## src/rtl/axi4l_mem_bridge_if.sv

```systemverilog
// Memory-side request/response interface shared by the bridge and the
// accelerator address generator. A request is a one-cycle en pulse; the
// far side answers with a one-cycle valid, carrying dout for reads.
interface cnnip_mem_if #(
  parameter int ADDR_WIDTH = 12,
  parameter int DATA_WIDTH = 32
);
  logic                  en;
  logic                  we;
  logic [ADDR_WIDTH-1:0] addr;
  logic [DATA_WIDTH-1:0] din;
  logic [DATA_WIDTH-1:0] dout;
  logic                  valid;

  modport master (output en, output we, output addr, output din,
                  input  dout, input valid);
  modport slave  (input  en, input  we, input  addr, input  din,
                  output dout, output valid);
endinterface

```

## src/rtl/axi4l_mem_bridge.sv

```systemverilog
// AXI4-Lite slave to cnnip_mem_if bridge. One transaction in flight at a
// time, reads and writes arbitrated round-robin, and a bounded wait for the
// memory-side valid so that unmapped addresses still get a response.
//
// state     | meaning
// ----------+---------------------------------------------------------
// IDLE      | waiting for AW+W or AR; readys pulse here for the accept
// WR_REQ    | en/we high for one cycle with addr/din
// WR_WAIT   | counting cycles until valid or timeout
// WR_RESP   | bvalid held until bready
// RD_REQ    | en high for one cycle with addr, we low
// RD_WAIT   | counting cycles until valid (capture dout) or timeout
// RD_RESP   | rvalid held until rready
module axi4l_mem_bridge #(
  parameter int ADDR_WIDTH = 12,
  parameter int DATA_WIDTH = 32,
  parameter int TIMEOUT    = 16,
  localparam int STRB_WIDTH = DATA_WIDTH / 8
) (
  input  logic                  clk_a,
  input  logic                  arstz_aq,
  input  logic [ADDR_WIDTH-1:0] s_axi_awaddr,
  input  logic                  s_axi_awvalid,
  output logic                  s_axi_awready,
  input  logic [DATA_WIDTH-1:0] s_axi_wdata,
  input  logic [STRB_WIDTH-1:0] s_axi_wstrb,
  input  logic                  s_axi_wvalid,
  output logic                  s_axi_wready,
  output logic [1:0]            s_axi_bresp,
  output logic                  s_axi_bvalid,
  input  logic                  s_axi_bready,
  input  logic [ADDR_WIDTH-1:0] s_axi_araddr,
  input  logic                  s_axi_arvalid,
  output logic                  s_axi_arready,
  output logic [DATA_WIDTH-1:0] s_axi_rdata,
  output logic [1:0]            s_axi_rresp,
  output logic                  s_axi_rvalid,
  input  logic                  s_axi_rready,
  cnnip_mem_if.master           to_mem_if
);

  localparam logic [2:0] S_IDLE    = 3'd0;
  localparam logic [2:0] S_WR_REQ  = 3'd1;
  localparam logic [2:0] S_WR_WAIT = 3'd2;
  localparam logic [2:0] S_WR_RESP = 3'd3;
  localparam logic [2:0] S_RD_REQ  = 3'd4;
  localparam logic [2:0] S_RD_WAIT = 3'd5;
  localparam logic [2:0] S_RD_RESP = 3'd6;

  localparam int CNT_W = $clog2(TIMEOUT + 1);
  localparam logic [1:0] RESP_OKAY   = 2'b00;
  localparam logic [1:0] RESP_SLVERR = 2'b10;

  logic [2:0]            state;
  logic [CNT_W-1:0]      to_cnt;
  logic                  last_was_write;
  logic                  en_q;
  logic                  we_q;
  logic [ADDR_WIDTH-1:0] addr_q;
  logic [DATA_WIDTH-1:0] din_q;

  logic wr_elig;
  logic rd_elig;
  logic pick_write;
  logic timeout_hit;

  assign to_mem_if.en   = en_q;
  assign to_mem_if.we   = we_q;
  assign to_mem_if.addr = addr_q;
  assign to_mem_if.din  = din_q;

  // Eligibility and round-robin pick; a write needs both AW and W present.
  always_comb begin
    wr_elig     = s_axi_awvalid && s_axi_wvalid;
    rd_elig     = s_axi_arvalid;
    pick_write  = wr_elig && (!rd_elig || !last_was_write);
    timeout_hit = (to_cnt == CNT_W'(TIMEOUT - 1));
  end

  // Transaction sequencer; every output is a register so nothing glitches
  // into the downstream bank decode.
  always_ff @(posedge clk_a or negedge arstz_aq) begin
    if (!arstz_aq) begin
      state          <= S_IDLE;
      to_cnt         <= '0;
      last_was_write <= 1'b0;
      s_axi_awready  <= 1'b0;
      s_axi_wready   <= 1'b0;
      s_axi_arready  <= 1'b0;
      s_axi_bvalid   <= 1'b0;
      s_axi_bresp    <= 2'b00;
      s_axi_rvalid   <= 1'b0;
      s_axi_rresp    <= 2'b00;
      s_axi_rdata    <= '0;
      en_q           <= 1'b0;
      we_q           <= 1'b0;
      addr_q         <= '0;
      din_q          <= '0;
    end else begin
      case (state)
        S_IDLE: begin
          if (s_axi_awready) begin
            // Accept cycle for a write: partial strobes are refused without
            // touching memory, since the banks only take full words.
            s_axi_awready  <= 1'b0;
            s_axi_wready   <= 1'b0;
            last_was_write <= 1'b1;
            if (&s_axi_wstrb) begin
              en_q   <= 1'b1;
              we_q   <= 1'b1;
              addr_q <= s_axi_awaddr;
              din_q  <= s_axi_wdata;
              state  <= S_WR_REQ;
            end else begin
              s_axi_bvalid <= 1'b1;
              s_axi_bresp  <= RESP_SLVERR;
              state        <= S_WR_RESP;
            end
          end else if (s_axi_arready) begin
            s_axi_arready  <= 1'b0;
            last_was_write <= 1'b0;
            en_q           <= 1'b1;
            we_q           <= 1'b0;
            addr_q         <= s_axi_araddr;
            din_q          <= '0;
            state          <= S_RD_REQ;
          end else if (pick_write) begin
            s_axi_awready <= 1'b1;
            s_axi_wready  <= 1'b1;
          end else if (rd_elig) begin
            s_axi_arready <= 1'b1;
          end
        end
        S_WR_REQ, S_RD_REQ: begin
          en_q   <= 1'b0;
          we_q   <= 1'b0;
          addr_q <= '0;
          din_q  <= '0;
          to_cnt <= '0;
          state  <= (state == S_WR_REQ) ? S_WR_WAIT : S_RD_WAIT;
        end
        S_WR_WAIT: begin
          if (to_mem_if.valid) begin
            s_axi_bvalid <= 1'b1;
            s_axi_bresp  <= RESP_OKAY;
            state        <= S_WR_RESP;
          end else if (timeout_hit) begin
            s_axi_bvalid <= 1'b1;
            s_axi_bresp  <= RESP_SLVERR;
            state        <= S_WR_RESP;
          end else begin
            to_cnt <= to_cnt + CNT_W'(1);
          end
        end
        S_RD_WAIT: begin
          if (to_mem_if.valid) begin
            s_axi_rvalid <= 1'b1;
            s_axi_rresp  <= RESP_OKAY;
            s_axi_rdata  <= to_mem_if.dout;
            state        <= S_RD_RESP;
          end else if (timeout_hit) begin
            s_axi_rvalid <= 1'b1;
            s_axi_rresp  <= RESP_SLVERR;
            s_axi_rdata  <= '0;
            state        <= S_RD_RESP;
          end else begin
            to_cnt <= to_cnt + CNT_W'(1);
          end
        end
        S_WR_RESP: begin
          if (s_axi_bready) begin
            s_axi_bvalid <= 1'b0;
            s_axi_bresp  <= 2'b00;
            state        <= S_IDLE;
          end
        end
        S_RD_RESP: begin
          if (s_axi_rready) begin
            s_axi_rvalid <= 1'b0;
            s_axi_rresp  <= 2'b00;
            s_axi_rdata  <= '0;
            state        <= S_IDLE;
          end
        end
        default: state <= S_IDLE;
      endcase
    end
  end

endmodule

```

## src/flat_wrapper.sv

```systemverilog
// flat-port wrapper written by rule: the top's interface ports become plain ports
module axi4l_mem_bridge_flat 
#(
  parameter int ADDR_WIDTH = 12,
  parameter int DATA_WIDTH = 32,
  parameter int TIMEOUT    = 16,
  localparam int STRB_WIDTH = DATA_WIDTH / 8
)
  (clk_a, arstz_aq, s_axi_awaddr, s_axi_awvalid, s_axi_awready, s_axi_wdata, s_axi_wstrb, s_axi_wvalid, s_axi_wready, s_axi_bresp, s_axi_bvalid, s_axi_bready, s_axi_araddr, s_axi_arvalid, s_axi_arready, s_axi_rdata, s_axi_rresp, s_axi_rvalid, s_axi_rready, to_mem_if_en, to_mem_if_we, to_mem_if_addr, to_mem_if_din, to_mem_if_dout, to_mem_if_valid);
  cnnip_mem_if #(.ADDR_WIDTH(ADDR_WIDTH), .DATA_WIDTH(DATA_WIDTH)) to_mem_if_i ();
  input  logic clk_a;
  input  logic arstz_aq;
  input  logic [ADDR_WIDTH-1:0] s_axi_awaddr;
  input  logic s_axi_awvalid;
  output logic s_axi_awready;
  input  logic [DATA_WIDTH-1:0] s_axi_wdata;
  input  logic [STRB_WIDTH-1:0] s_axi_wstrb;
  input  logic s_axi_wvalid;
  output logic s_axi_wready;
  output logic [1:0] s_axi_bresp;
  output logic s_axi_bvalid;
  input  logic s_axi_bready;
  input  logic [ADDR_WIDTH-1:0] s_axi_araddr;
  input  logic s_axi_arvalid;
  output logic s_axi_arready;
  output logic [DATA_WIDTH-1:0] s_axi_rdata;
  output logic [1:0] s_axi_rresp;
  output logic s_axi_rvalid;
  input  logic s_axi_rready;
  output wire logic [$bits(to_mem_if_i.en)-1:0] to_mem_if_en;
  output wire logic [$bits(to_mem_if_i.we)-1:0] to_mem_if_we;
  output wire logic [$bits(to_mem_if_i.addr)-1:0] to_mem_if_addr;
  output wire logic [$bits(to_mem_if_i.din)-1:0] to_mem_if_din;
  input wire logic [$bits(to_mem_if_i.dout)-1:0] to_mem_if_dout;
  input wire logic [$bits(to_mem_if_i.valid)-1:0] to_mem_if_valid;
  assign to_mem_if_en = to_mem_if_i.en;
  assign to_mem_if_we = to_mem_if_i.we;
  assign to_mem_if_addr = to_mem_if_i.addr;
  assign to_mem_if_din = to_mem_if_i.din;
  assign to_mem_if_i.dout = to_mem_if_dout;
  assign to_mem_if_i.valid = to_mem_if_valid;
  axi4l_mem_bridge #(.ADDR_WIDTH(ADDR_WIDTH), .DATA_WIDTH(DATA_WIDTH), .TIMEOUT(TIMEOUT)) u_core (.clk_a(clk_a), .arstz_aq(arstz_aq), .s_axi_awaddr(s_axi_awaddr), .s_axi_awvalid(s_axi_awvalid), .s_axi_awready(s_axi_awready), .s_axi_wdata(s_axi_wdata), .s_axi_wstrb(s_axi_wstrb), .s_axi_wvalid(s_axi_wvalid), .s_axi_wready(s_axi_wready), .s_axi_bresp(s_axi_bresp), .s_axi_bvalid(s_axi_bvalid), .s_axi_bready(s_axi_bready), .s_axi_araddr(s_axi_araddr), .s_axi_arvalid(s_axi_arvalid), .s_axi_arready(s_axi_arready), .s_axi_rdata(s_axi_rdata), .s_axi_rresp(s_axi_rresp), .s_axi_rvalid(s_axi_rvalid), .s_axi_rready(s_axi_rready), .to_mem_if(to_mem_if_i));
endmodule
```

## config.mk

```make
export PLATFORM = asap7
export DESIGN_NAME = axi4l_mem_bridge_flat
export DESIGN_NICKNAME = d
export VERILOG_FILES = /design/src/rtl/axi4l_mem_bridge_if.sv /design/src/rtl/axi4l_mem_bridge.sv /design/src/flat_wrapper.sv
export SDC_FILE = /design/constraint.sdc
export NUM_CORES = 1
export LEC_CHECK = 0
export BUFFER_PORTS_ARGS = -buffer_cell BUFx2_ASAP7_75t_R
export CORE_ASPECT_RATIO = 1.75
export CORE_MARGIN = 1
export CORE_UTILIZATION = 35
export CORNER = WC
export CTS_CLUSTER_SIZE = 16
export DETAILED_ROUTE_END_ITERATION = 7
export SLEW_MARGIN = 20
export SYNTH_ARGS = -nofsm -noshare
export SYNTH_HDL_FRONTEND = slang
export SYNTH_SLANG_ARGS = --single-unit
```

## constraint.sdc

```tcl
# times in ps, capacitances in fF
create_clock -name clk_a -period 460 [get_ports clk_a]
set_input_delay 23 -clock clk_a [delete_from_list [all_inputs] [get_ports clk_a]]
set_output_delay 23 -clock clk_a [all_outputs]
set_load 0.5 [all_outputs]
```

==> reports/qor.yml, run 1 <==
layout-drive-gt1-share: 0.4735
critPathRequiredTime_ps: 549
cts_buffer_depth: 2
syn_inst: 489
grt_max_degree: 57
vias: 6059
leakagePower_nw: 1007
wl_per_cell_um: 1.699
async_flop_share: 1.000
worst-setup-path-type: "reg2reg"
hold_class: "in2reg"
hold_viol: 0
finClkSkew_ps: 6.479
cts_tree: "built"
fillCellCount: 1042
io_pins: 187
final_area_um2: 102.0
hpwlAfterDp_um: 1308
io_buffers: 184
timing.setup.tns_ps: 0
yosys_register_bits: 94
dieArea_um2: 262.2
routed_wl_um: 1770
yosysSeqAreaShare: 0.5103
slew-limit-headroom: 0.4929
die_h_um: 20.68
ys_types: 33
worstHoldStart: "to_mem_if_dout[20]"
initial_utilization: 0.3575
overflow: 0
clk_latency_ps: 95
min_period_over_period: 0.9718
drtPass1Iterations: 3
cts-buffers-inserted: 9
startpoint: "u_core.to_cnt[3]$_DFFE_PN0P_"
num_rows: 68
ys.warnings.count: 1
clock-sinks: 94
postRouteAntennaNets: 0
yosys-top-cells-area: "DFFASRHQNx1 51%, AOI21x1 11%, AO32x1 6.2%, INVx1 6.1%, BUFx2 6.0%"
vias_per_cell: 5.815
cp-end-kind: "register"
chipWidth_um: 12.68
cp_max_fo: 37
rsz0062_at_grt: "no"
drt_iter0_markers: 90
dp_cells: 865
yosysTopAreaCell: "DFFASRHQNx1"
critPathArrivalTime_ps: 536
yosysTopAreaCellShare: 0.5103
drv_slew: 0
setup_violations: 0
grt_pass1_wl_um: 2803
htreeDepth: 3
finalCriticalPeriod_ps: 447.0
placed_cell_area_um2: 88.37
rr_startpoint: "u_core.to_cnt[3]$_DFFE_PN0P_"
n_antenna_cell: 0
fmax_mhz: 2237
gp_congestion: 0.5511
synth-main-ff-cell: "DFFASRHQNx1"
crit_path_start_kind: "register"
drv_cap: 0
ir_worst_vdd_v: 0.003597
power_density_nw_per_um2: 8110
core_area_um2: 195.3
grt_pass1_vias: 6079
grt.total_usage: 0.08237
syn_area_um2: 69.82
status: "finished clean"
cts_root_buffer: "BUFx4"
path_clk_slew_ps: 40
total_power_mw: 0.8275
nets: 1001
syn2layout_area_growth_pct: 46.15
tightestPinTransition_ps: 162.3
avgSynthCellArea_um2: 0.1428
drc: 0
instances_no_fill: 1042
-- registers in the layout (all words and copies together), names as in the netlist, 3 cells and up --
signal / cells
u_core.s_axi_rdata: 32
u_core.to_mem_if.din: 32
u_core.to_mem_if.addr: 12
u_core.to_cnt: 5
u_core.state: 3
-- worst max-delay path, stage by stage, from the launching register on --
cell,delay (ps)
DFFASRHQNx1,110
OR4x1,73
OA221x2,53
OR4x1,75
BUFx10,62
AOI21x1,34
AOI21x1,19
-- timing repair --
| item | in CTS | in global routing |
|---|---|---|
| hold buffers | 155 | 5 |
| endpoints found under the setup margin | 0 | 14 |
| setup buffers | 0 | 1 |
| hold endpoints to repair | 135 | 5 |
-- per-layer routing --
layer | GRT usage | routed length (um)
M2 | 0.1521 | 556
M3 | 0.1860 | 966
M4 | 0.01878 | 126
M5 | 0.04190 | 121
M6 | 0 | 0
M7 | 0 | 0
-- power by group --
part           internal [mW]  switching [mW]  total [mW]
clock                 0.0498          0.0608       0.111
sequential             0.256          0.0393       0.295
combinational          0.211           0.210       0.422
-- cell usage in the layout (no fill, tap or decap), types with 2 or more instances in the layout --
| cell | count |
|---|---|
| NAND2x1 | 3 |
| AOI21x1 | 66 |
| AO21x1 | 34 |
| NOR2x1 | 7 |
| TIELOx1 | 2 |
| BUFx3 | 7 |
| AO221x1 | 2 |
| BUFx2 | 363 |
| BUFx8 | 4 |
| DFFASRHQNx1 | 94 |
| AND4x1 | 4 |
| OA21x2 | 11 |
| OR4x1 | 3 |
| BUFx4 | 10 |
| OAI21x1 | 7 |
| AND2x2 | 18 |
| INVx1 | 97 |
| TIEHIx1 | 94 |
| AND3x1 | 20 |
| OA211x2 | 3 |
| AO32x1 | 37 |
| BUFx6f | 4 |
-- cells by family (layout without fill, tap and decap cells) --
family / count (synthesis) / count (layout) / synth area share
AOI/OAI and AO/OA: 163 / 163 / 0.2593
xor gates and xnor gates: 2 / 2 / 0.004594
buffers and inverters: 167 / 490 / 0.1437
DFF: 94 / 94 / 0.5103
other: 2 / 96 / 0.001253
and+or+nand+nor: 61 / 61 / 0.08081
-- path summary, 6_finish.rpt --
| path | endpoint | slack [ps] | cells after the start |
|---|---|---|---|
| max reg2reg | u_core.s_axi_rdata[15]$_DFFE_PN0P_ | 13 | 6 |
| max | u_core.s_axi_rdata[15]$_DFFE_PN0P_ | 13 | 6 |
| min reg2reg | u_core.s_axi_rdata[21]$_DFFE_PN0P_ | 82 | 1 |
| min in group asynchronous | u_core.state[0]$_DFFE_PN0P_ | 9 | 4 |
| max in group asynchronous | u_core.to_mem_if.addr[1]$_DFFE_PN0P_ | 383 | 4 |
| min | u_core.s_axi_rdata[20]$_DFFE_PN0P_ | 4 | 5 |
-- through the flow --
| step | utilization | worst slack [ps] | hold slack (ps) |
|---|---|---|---|
| finish | 0.5225 | 12.97 | 4.492 |
| global route | 0.5225 | 1.385 | 0.1828 |
| CTS | 0.5199 | 10.69 | 0.3383 |
| detailed placement | 0.4524 | 18.30 | 59.68 |
| global placement | 0.4524 | 24.25 | 59.15 |
| floorplan | - | 11.37 | -5.248 |
-- cell usage after synthesis, drive strengths merged (2+ instances only) --
cell,instances
DFFASRHQN,94
AND2,18
NAND2,3
OA211,3
OA21,11
AO221,2
AO21,34
AND4,4
OR4,3
OAI21,7
BUF,69
AO32,37
NOR2,7
AOI21,66
AND3,20
INV,98
-- area by class of cell --
cell class	count	area, um^2	area share
flip-flops and latches	94	35.63	0.3492
repair buffers	376	28.11	0.2755
multi-input cells	226	24.07	0.2359
inverters	98	4.301	0.04215
tie cells	96	4.199	0.04115
well taps	136	3.966	0.03886
clock buffers	14	1.589	0.01557
clock inverters	2	0.1750	0.001715
Note: power is estimated with default switching activity, not from simulation.
==> run 2: changes to the inputs <==
--- a/config.mk
+++ b/config.mk
@@ -12,7 +12,7 @@
 export CORNER = WC
 export CTS_CLUSTER_SIZE = 16
 export DETAILED_ROUTE_END_ITERATION = 7
-export SLEW_MARGIN = 20
+export REMOVE_ABC_BUFFERS = 1
 export SYNTH_ARGS = -nofsm -noshare
 export SYNTH_HDL_FRONTEND = slang
 export SYNTH_SLANG_ARGS = --single-unit
==> run 2 against run 1 <==
First-iteration DRC count grew 60%. Via count down 0.51%. Global-route usage is 0.23 points higher. Largest cell class unchanged. Critical path depth did not move. Clock power is essentially flat. Clock skew grew 1.3 ps. Sequential share of layout area is 0.18 points higher. Largest power group unchanged. Critical path type unchanged. Clock-buffer cell count unchanged. Cell count down 0.67%. Fmax increased by 0.48%. Highest routed layer unchanged.
==> reports/qor.yml, run 2 (synthesis results as in run 1) <==
status: "finished clean"
slew-limit-headroom: 0.5040  # +0.01112
nets: 994  # -0.70%
chipWidth_um: 12.68  # unchanged
cts_tree: "built"
reg2regPathDepth: 6  # unchanged
drtPass1Iterations: 4  # +1
path_clk_slew_ps: 42  # +2 ps
critPathRequiredTime_ps: 548  # about the same
layout_commonest_cell: "BUFx2"
vias: 6028  # -0.51%
die_h_um: 20.68  # unchanged
power_density_nw_per_um2: 8204  # +1.2%
cts_root_buffer: "BUFx4"
grt_pass1_vias: 6062  # -0.28%
drv_cap: 0  # unchanged
hold_ws_ps: 6.548  # +2.056 ps
finClkSkew_ps: 7.750  # +1.271 ps
cp-end-kind: "register"
rsz0062_at_grt: "no"
cts_buffer_depth: 2  # unchanged
hpwlAfterDp_um: 1370  # +4.7%
drt_iter0_markers: 144  # +60%
vias_per_cell: 5.824  # +0.16%
leakagePower_nw: 1003  # -0.38%
total_power_mw: 0.8330  # +0.66%
fillCellCount: 1028  # -1.3%
p_clk_frac: 0.135  # about the same
htreeDepth: 3  # unchanged
num_rows: 68  # unchanged
clk_latency_ps: 95  # about the same
crit_path_start_kind: "register"
drv_slew: 0  # unchanged
ir_worst_vdd_v: 0.003261  # -9.3%
grt.total_usage: 0.08471  # +0.002333
gp_congestion: 0.5405  # -1.9%
core_area_um2: 195.3  # unchanged
worst-setup-path-type: "reg2reg"
critPathArrivalTime_ps: 533  # -3 ps
switchingPower_mw: 0.3131  # +1.0%
layout-drive-gt1-share: 0.4694  # -0.004099
hold_depth: 5  # unchanged
power.internal_mw: 0.5189  # +0.44%
power_frac_comb: 0.507  # -0.003
tightestPinTransition_ps: 158.7  # -3.558 ps
min_period_over_period: 0.9672  # -0.004643
io_pins: 187  # unchanged
cp_max_fo: 26  # -30%
hold_class: "in2reg"
fmax_mhz: 2248  # +0.48%
io_buffers: 184  # unchanged
dieArea_um2: 262.2  # unchanged
final_cell_mix: "358 x BUFx2, 97 x INVx1, 94 x DFFASRHQNx1, 94 x TIEHIx1, 66 x AOI21x1"
n_antenna_cell: 0  # unchanged
overflow: 0  # unchanged
postRouteAntennaNets: 0  # unchanged
grt_pass1_wl_um: 2879  # +2.7%
hold_viol: 0  # unchanged
clock-sinks: 94  # unchanged
routed_wl_um: 1805  # +2.0%
grt_max_degree: 41  # -28%
setup_violations: 0  # unchanged
initial_utilization: 0.3575  # unchanged
cts-buffers-inserted: 9  # unchanged
wl_per_cell_um: 1.744  # +2.7%
sequentialPowerShare: 0.357  # about the same
drc: 0  # unchanged
swShare: 0.3759  # +0.001393
finalCriticalPeriod_ps: 444.9  # -2.136 ps
syn2layout_area_growth_pct: 45.42
==> run 2: cell types whose count changed in the layout (fill, tap and decap cells not counted), sizes merged <==
| cell | previous run | this run |
|---|---|---|
| BUF | 390 | 383 |
==> run 2: metal layers <==
layer,wire (um),up-vias,global-route usage,part of all wire
M7,0,-,0,0
M6,0,0,0,0
M5,115,0,0.03718,0.064
M4,124,123,0.02269,0.069
M3,1013,346,0.1962,0.56
M2,552,3253,0.1526,0.31
M1,-,2306,-,-
==> run 2: worst max-delay path, cell delays in order (launching register included) <==
cell         delay [ps]
DFFASRHQNx1         107
OR4x1                71
OA221x2              52
OR4x1                84
BUFx10               66
AOI21x1              32
AOI21x1              18
==> run 2: repair_timing <==
action                                  in CTS  in global routing
endpoints found under the setup margin       0                  7
endpoints found under the hold margin      117                  8
hold buffers                               146                  7
setup buffers                                0                  0
==> run 2: worst paths after layout <==
path,to,slack (ps),from
worst max-delay path,u_core.s_axi_rdata[19]$_DFFE_PN0P_,15,u_core.to_cnt[3]$_DFFE_PN0P_
worst min-delay path,u_core.s_axi_rdata[31]$_DFFE_PN0P_,7,to_mem_if_dout[31]
worst max register to register,u_core.s_axi_rdata[19]$_DFFE_PN0P_,15,u_core.to_cnt[3]$_DFFE_PN0P_
worst min register to register,u_core.s_axi_rdata[30]$_DFFE_PN0P_,83,u_core.s_axi_rdata[30]$_DFFE_PN0P_
max in group asynchronous,u_core.s_axi_rdata[26]$_DFFE_PN0P_,375,arstz_aq
min in group asynchronous,u_core.to_mem_if.din[5]$_DFFE_PN0P_,22,arstz_aq
==> run 2: layout make-up <==
cell class | instances | area, um^2 | share of cell area
inverter | 98 | 4.301 | 0.04236
sequential | 94 | 35.63 | 0.3509
tie | 96 | 4.199 | 0.04136
clock buffer | 14 | 1.648 | 0.01623
timing repair buffer | 369 | 27.57 | 0.2715
tap | 136 | 3.966 | 0.03906
multi-input combinational | 226 | 24.07 | 0.2371
clock inverter | 2 | 0.1458 | 0.001436
==> run 2: metrics by stage <==
stage / TNS [ps] / std cells / util / setup slack [ps] / instance area, um^2
2_1_floorplan: -17927 / 514 / - / -453.0 / 68.21
3_3_place_gp: 0 / 866 / 0.4525 / 28.69 / 88.38
3_5_place_dp: 0 / 866 / 0.4525 / 16.27 / 88.38
4_1_cts: 0 / 1028 / 0.5166 / 7.708 / 100.9
5_1_grt: 0 / 1035 / 0.5199 / 0.7487 / 101.5
6_report: 0 / 1035 / 0.5199 / 15.11 / 101.5
==> run 2: power groups by stage <==
stage               sequential (mW)  combinational [mW]  clock, mW
floorplan                     0.310               0.267          0
global placement              0.302               0.402          0
detailed placement            0.303               0.407          0
CTS                           0.298               0.424      0.115
global route                  0.302               0.450      0.121
finish                        0.297               0.423      0.113
==> run 3: changes to the inputs <==
--- a/config.mk
+++ b/config.mk
@@ -5,7 +5,7 @@
 export SDC_FILE = /design/constraint.sdc
 export NUM_CORES = 1
 export LEC_CHECK = 0
-export BUFFER_PORTS_ARGS = -buffer_cell BUFx2_ASAP7_75t_R
+export BUFFER_PORTS_ARGS = -buffer_cell BUFx4_ASAP7_75t_R
 export CORE_ASPECT_RATIO = 1.75
 export CORE_MARGIN = 1
 export CORE_UTILIZATION = 35
==> run 3 against run 2 <==
Global-route usage grew 0.15 points. Design area increased by 4.5%. Fmax down 0.10%. Clock skew increased by 0.27 ps. Clock power is 9% higher. Hold slack lost 3.9 ps. Sequential share of layout area fell by 1.5 points. Utilization is 2.3 points higher. Critical endpoint is now u_core.s_axi_rdata[5]$_DFFE_PN0P_. Largest cell class unchanged. Largest power group unchanged.
==> reports/qor.yml, run 3 (synthesis results as in run 1) <==
grt_pass1_vias: 6034  # -0.46%
cp_max_fo: 23  # -12%
timing.setup.tns_ps: 0  # unchanged
min_period_over_period: 0.9681  # +0.0009841
dp_cells: 866  # unchanged
clk_latency_ps: 96  # about the same
cp_cell_sequence: "BUFx2, OA221x2, OR4x2, BUFx10, AOI21x1, AOI21x1"
die_h_um: 20.68  # unchanged
gp_congestion: 0.5479  # +1.4%
hpwlAfterDp_um: 1406  # +2.7%
hold_ws_ps: 2.674  # -3.874 ps
io_pins: 187  # unchanged
r2r_slack_ps: 15  # about the same
worst-path-buf-inv: 2  # +1
worst-setup-path-type: "reg2reg"
cts_root_buffer: "BUFx4"
slew-limit-headroom: 0.4801  # -0.02397
fin_util: 0.5431  # +0.02329
drtPass1Iterations: 3  # -1
htreeDepth: 3  # unchanged
final_cell_mix: "193 x BUFx4, 159 x BUFx2, 97 x INVx1"
rr_startpoint: "u_core.state[1]$_DFFE_PN0P_"
worstReg2RegEnd: "u_core.s_axi_rdata[5]$_DFFE_PN0P_"
critPathRequiredTime_ps: 546  # -2 ps
total_power_mw: 0.8887  # +6.7%
chipWidth_um: 12.68  # unchanged
crit_path_start_kind: "register"
postRouteAntennaNets: 0  # unchanged
finClkSkew_ps: 8.016  # +0.2657 ps
grt_max_degree: 46  # +12%
cts_tree: "built"
drc: 0  # unchanged
vias_per_cell: 5.822  # about the same
overflow: 0  # unchanged
grt_pass1_wl_um: 2917  # +1.3%
initial_utilization: 0.3575  # unchanged
finalCriticalPeriod_ps: 445.3  # +0.4527 ps
cp.depth: 6  # unchanged
cp_slowest_cell: "DFFASRHQNx1"
setup_violations: 0  # unchanged
cpPeakStageDelay_ps: 113  # +6 ps
power_density_nw_per_um2: 8378  # +2.1%
core_area_um2: 195.3  # unchanged
hold_class: "in2reg"
startpoint: "u_core.state[1]$_DFFE_PN0P_"
nets: 978  # -1.6%
drv_slew: 0  # unchanged
crit_family: "buffers and inverters"
num_rows: 68  # unchanged
status: "finished clean"
cts-buffers-inserted: 9  # unchanged
reg2regPathDepth: 6  # unchanged
cts_buffer_depth: 2  # unchanged
tightestPinTransition_ps: 166.4  # +7.670 ps
path_clk_slew_ps: 43  # about the same
wl_per_cell_um: 1.790  # +2.6%
hold_viol: 0  # unchanged
io_buffers: 184  # unchanged
fillCellCount: 1078  # +4.9%
critPathArrivalTime_ps: 532  # -2 ps
vias: 5933  # -1.6%
routed_wl_um: 1824  # +1.1%
instances_no_fill: 1019  # -1.5%
grt.total_usage: 0.08625  # +0.001540
leakagePower_nw: 1172  # +17%
n_antenna_cell: 0  # unchanged
clock-sinks: 94  # unchanged
drv_cap: 0  # unchanged
fmax_mhz: 2245  # -0.10%
layout-drive-gt1-share: 0.4609  # -0.008482
endpoint: "u_core.s_axi_rdata[5]$_DFFE_PN0P_"
cp-end-kind: "register"
syn2layout_area_growth_pct: 51.93
crit_path_frequent_cell: "AOI21x1"
layout_commonest_cell: "BUFx4"
dieArea_um2: 262.2  # unchanged
drt_iter0_markers: 152  # +5.6%
ir_worst_vdd_v: 0.003350  # +2.7%
[run 3: changes by cell type in the layout (fill, tap and decap cells not counted)]
cell,before,now
BUFx3,5,2
BUFx2,358,159
BUFx10,4,5
BUFx6f,3,6
BUFx4,10,193
BUFx8,1,2
OR4x1,3,2
OR4x2,0,1
BUFx5,2,1
INVx3,2,1
[run 3: through the flow]
stage,setup WS [ps],cell area (um^2)
5_1_grt,-2.353,106.1
3_5_place_dp,6.736,93.78
6_report,14.65,106.1
4_1_cts,-0.1071,105.6
2_1_floorplan,-453.0,68.21
3_3_place_gp,13.28,93.78
[run 3: final cells by class]
cell class	count	area [um^2]	area share
Inverter	98	4.301	0.04054
Timing Repair Buffer	353	31.87	0.3004
Multi-Input combinational cell	226	24.09	0.2270
Clock inverter	1	0.07290	0.0006872
Sequential cell	94	35.63	0.3359
Tap cell	136	3.966	0.03738
Tie cell	96	4.199	0.03958
Clock buffer	15	1.954	0.01842
[run 3: layer usage]
layer	track usage	routed length, um	share of wire
M7	0	0	0
M6	0	0	0
M5	0.04221	127	0.070
M4	0.02284	121	0.066
M3	0.1986	1015	0.56
M2	0.1529	559	0.31
[run 3: worst min path at each step]
stage                              from                                  end  slack, ps  cells after the start
final                     s_axi_awvalid     u_core.s_axi_arready$_DFFE_PN0P_          3                      4
after global routing      s_axi_awvalid     u_core.s_axi_arready$_DFFE_PN0P_        0.3                      4
after floorplan                arstz_aq    u_core.last_was_write$_DFFE_PN0P_         -5                      0
after global placement         arstz_aq  u_core.to_mem_if.din[5]$_DFFE_PN0P_         64                      1
after detailed placement       arstz_aq  u_core.to_mem_if.din[5]$_DFFE_PN0P_         64                      1
after CTS                 s_axi_awvalid     u_core.s_axi_arready$_DFFE_PN0P_        0.3                      4
[run 3: worst reg2reg max path, stage delays in order (launching register included)]
cell and delay, ps:
DFFASRHQNx1 113, BUFx2 58, OA221x2 61, OR4x2 91
BUFx10 61, AOI21x1 35, AOI21x1 17
[run 3: repair_timing]
item	4_1_cts	5_1_grt
setup buffers	0	2
pin swaps	0	0
endpoints found under the setup margin	6	22
hold buffers	133	1
endpoints found under the hold margin	112	1
gates cloned	0	1
[run 3: power by group]
part / internal (mW) / switching (mW)
sequential: 0.256 / 0.0407
combinational: 0.255 / 0.214
clock: 0.0626 / 0.0604
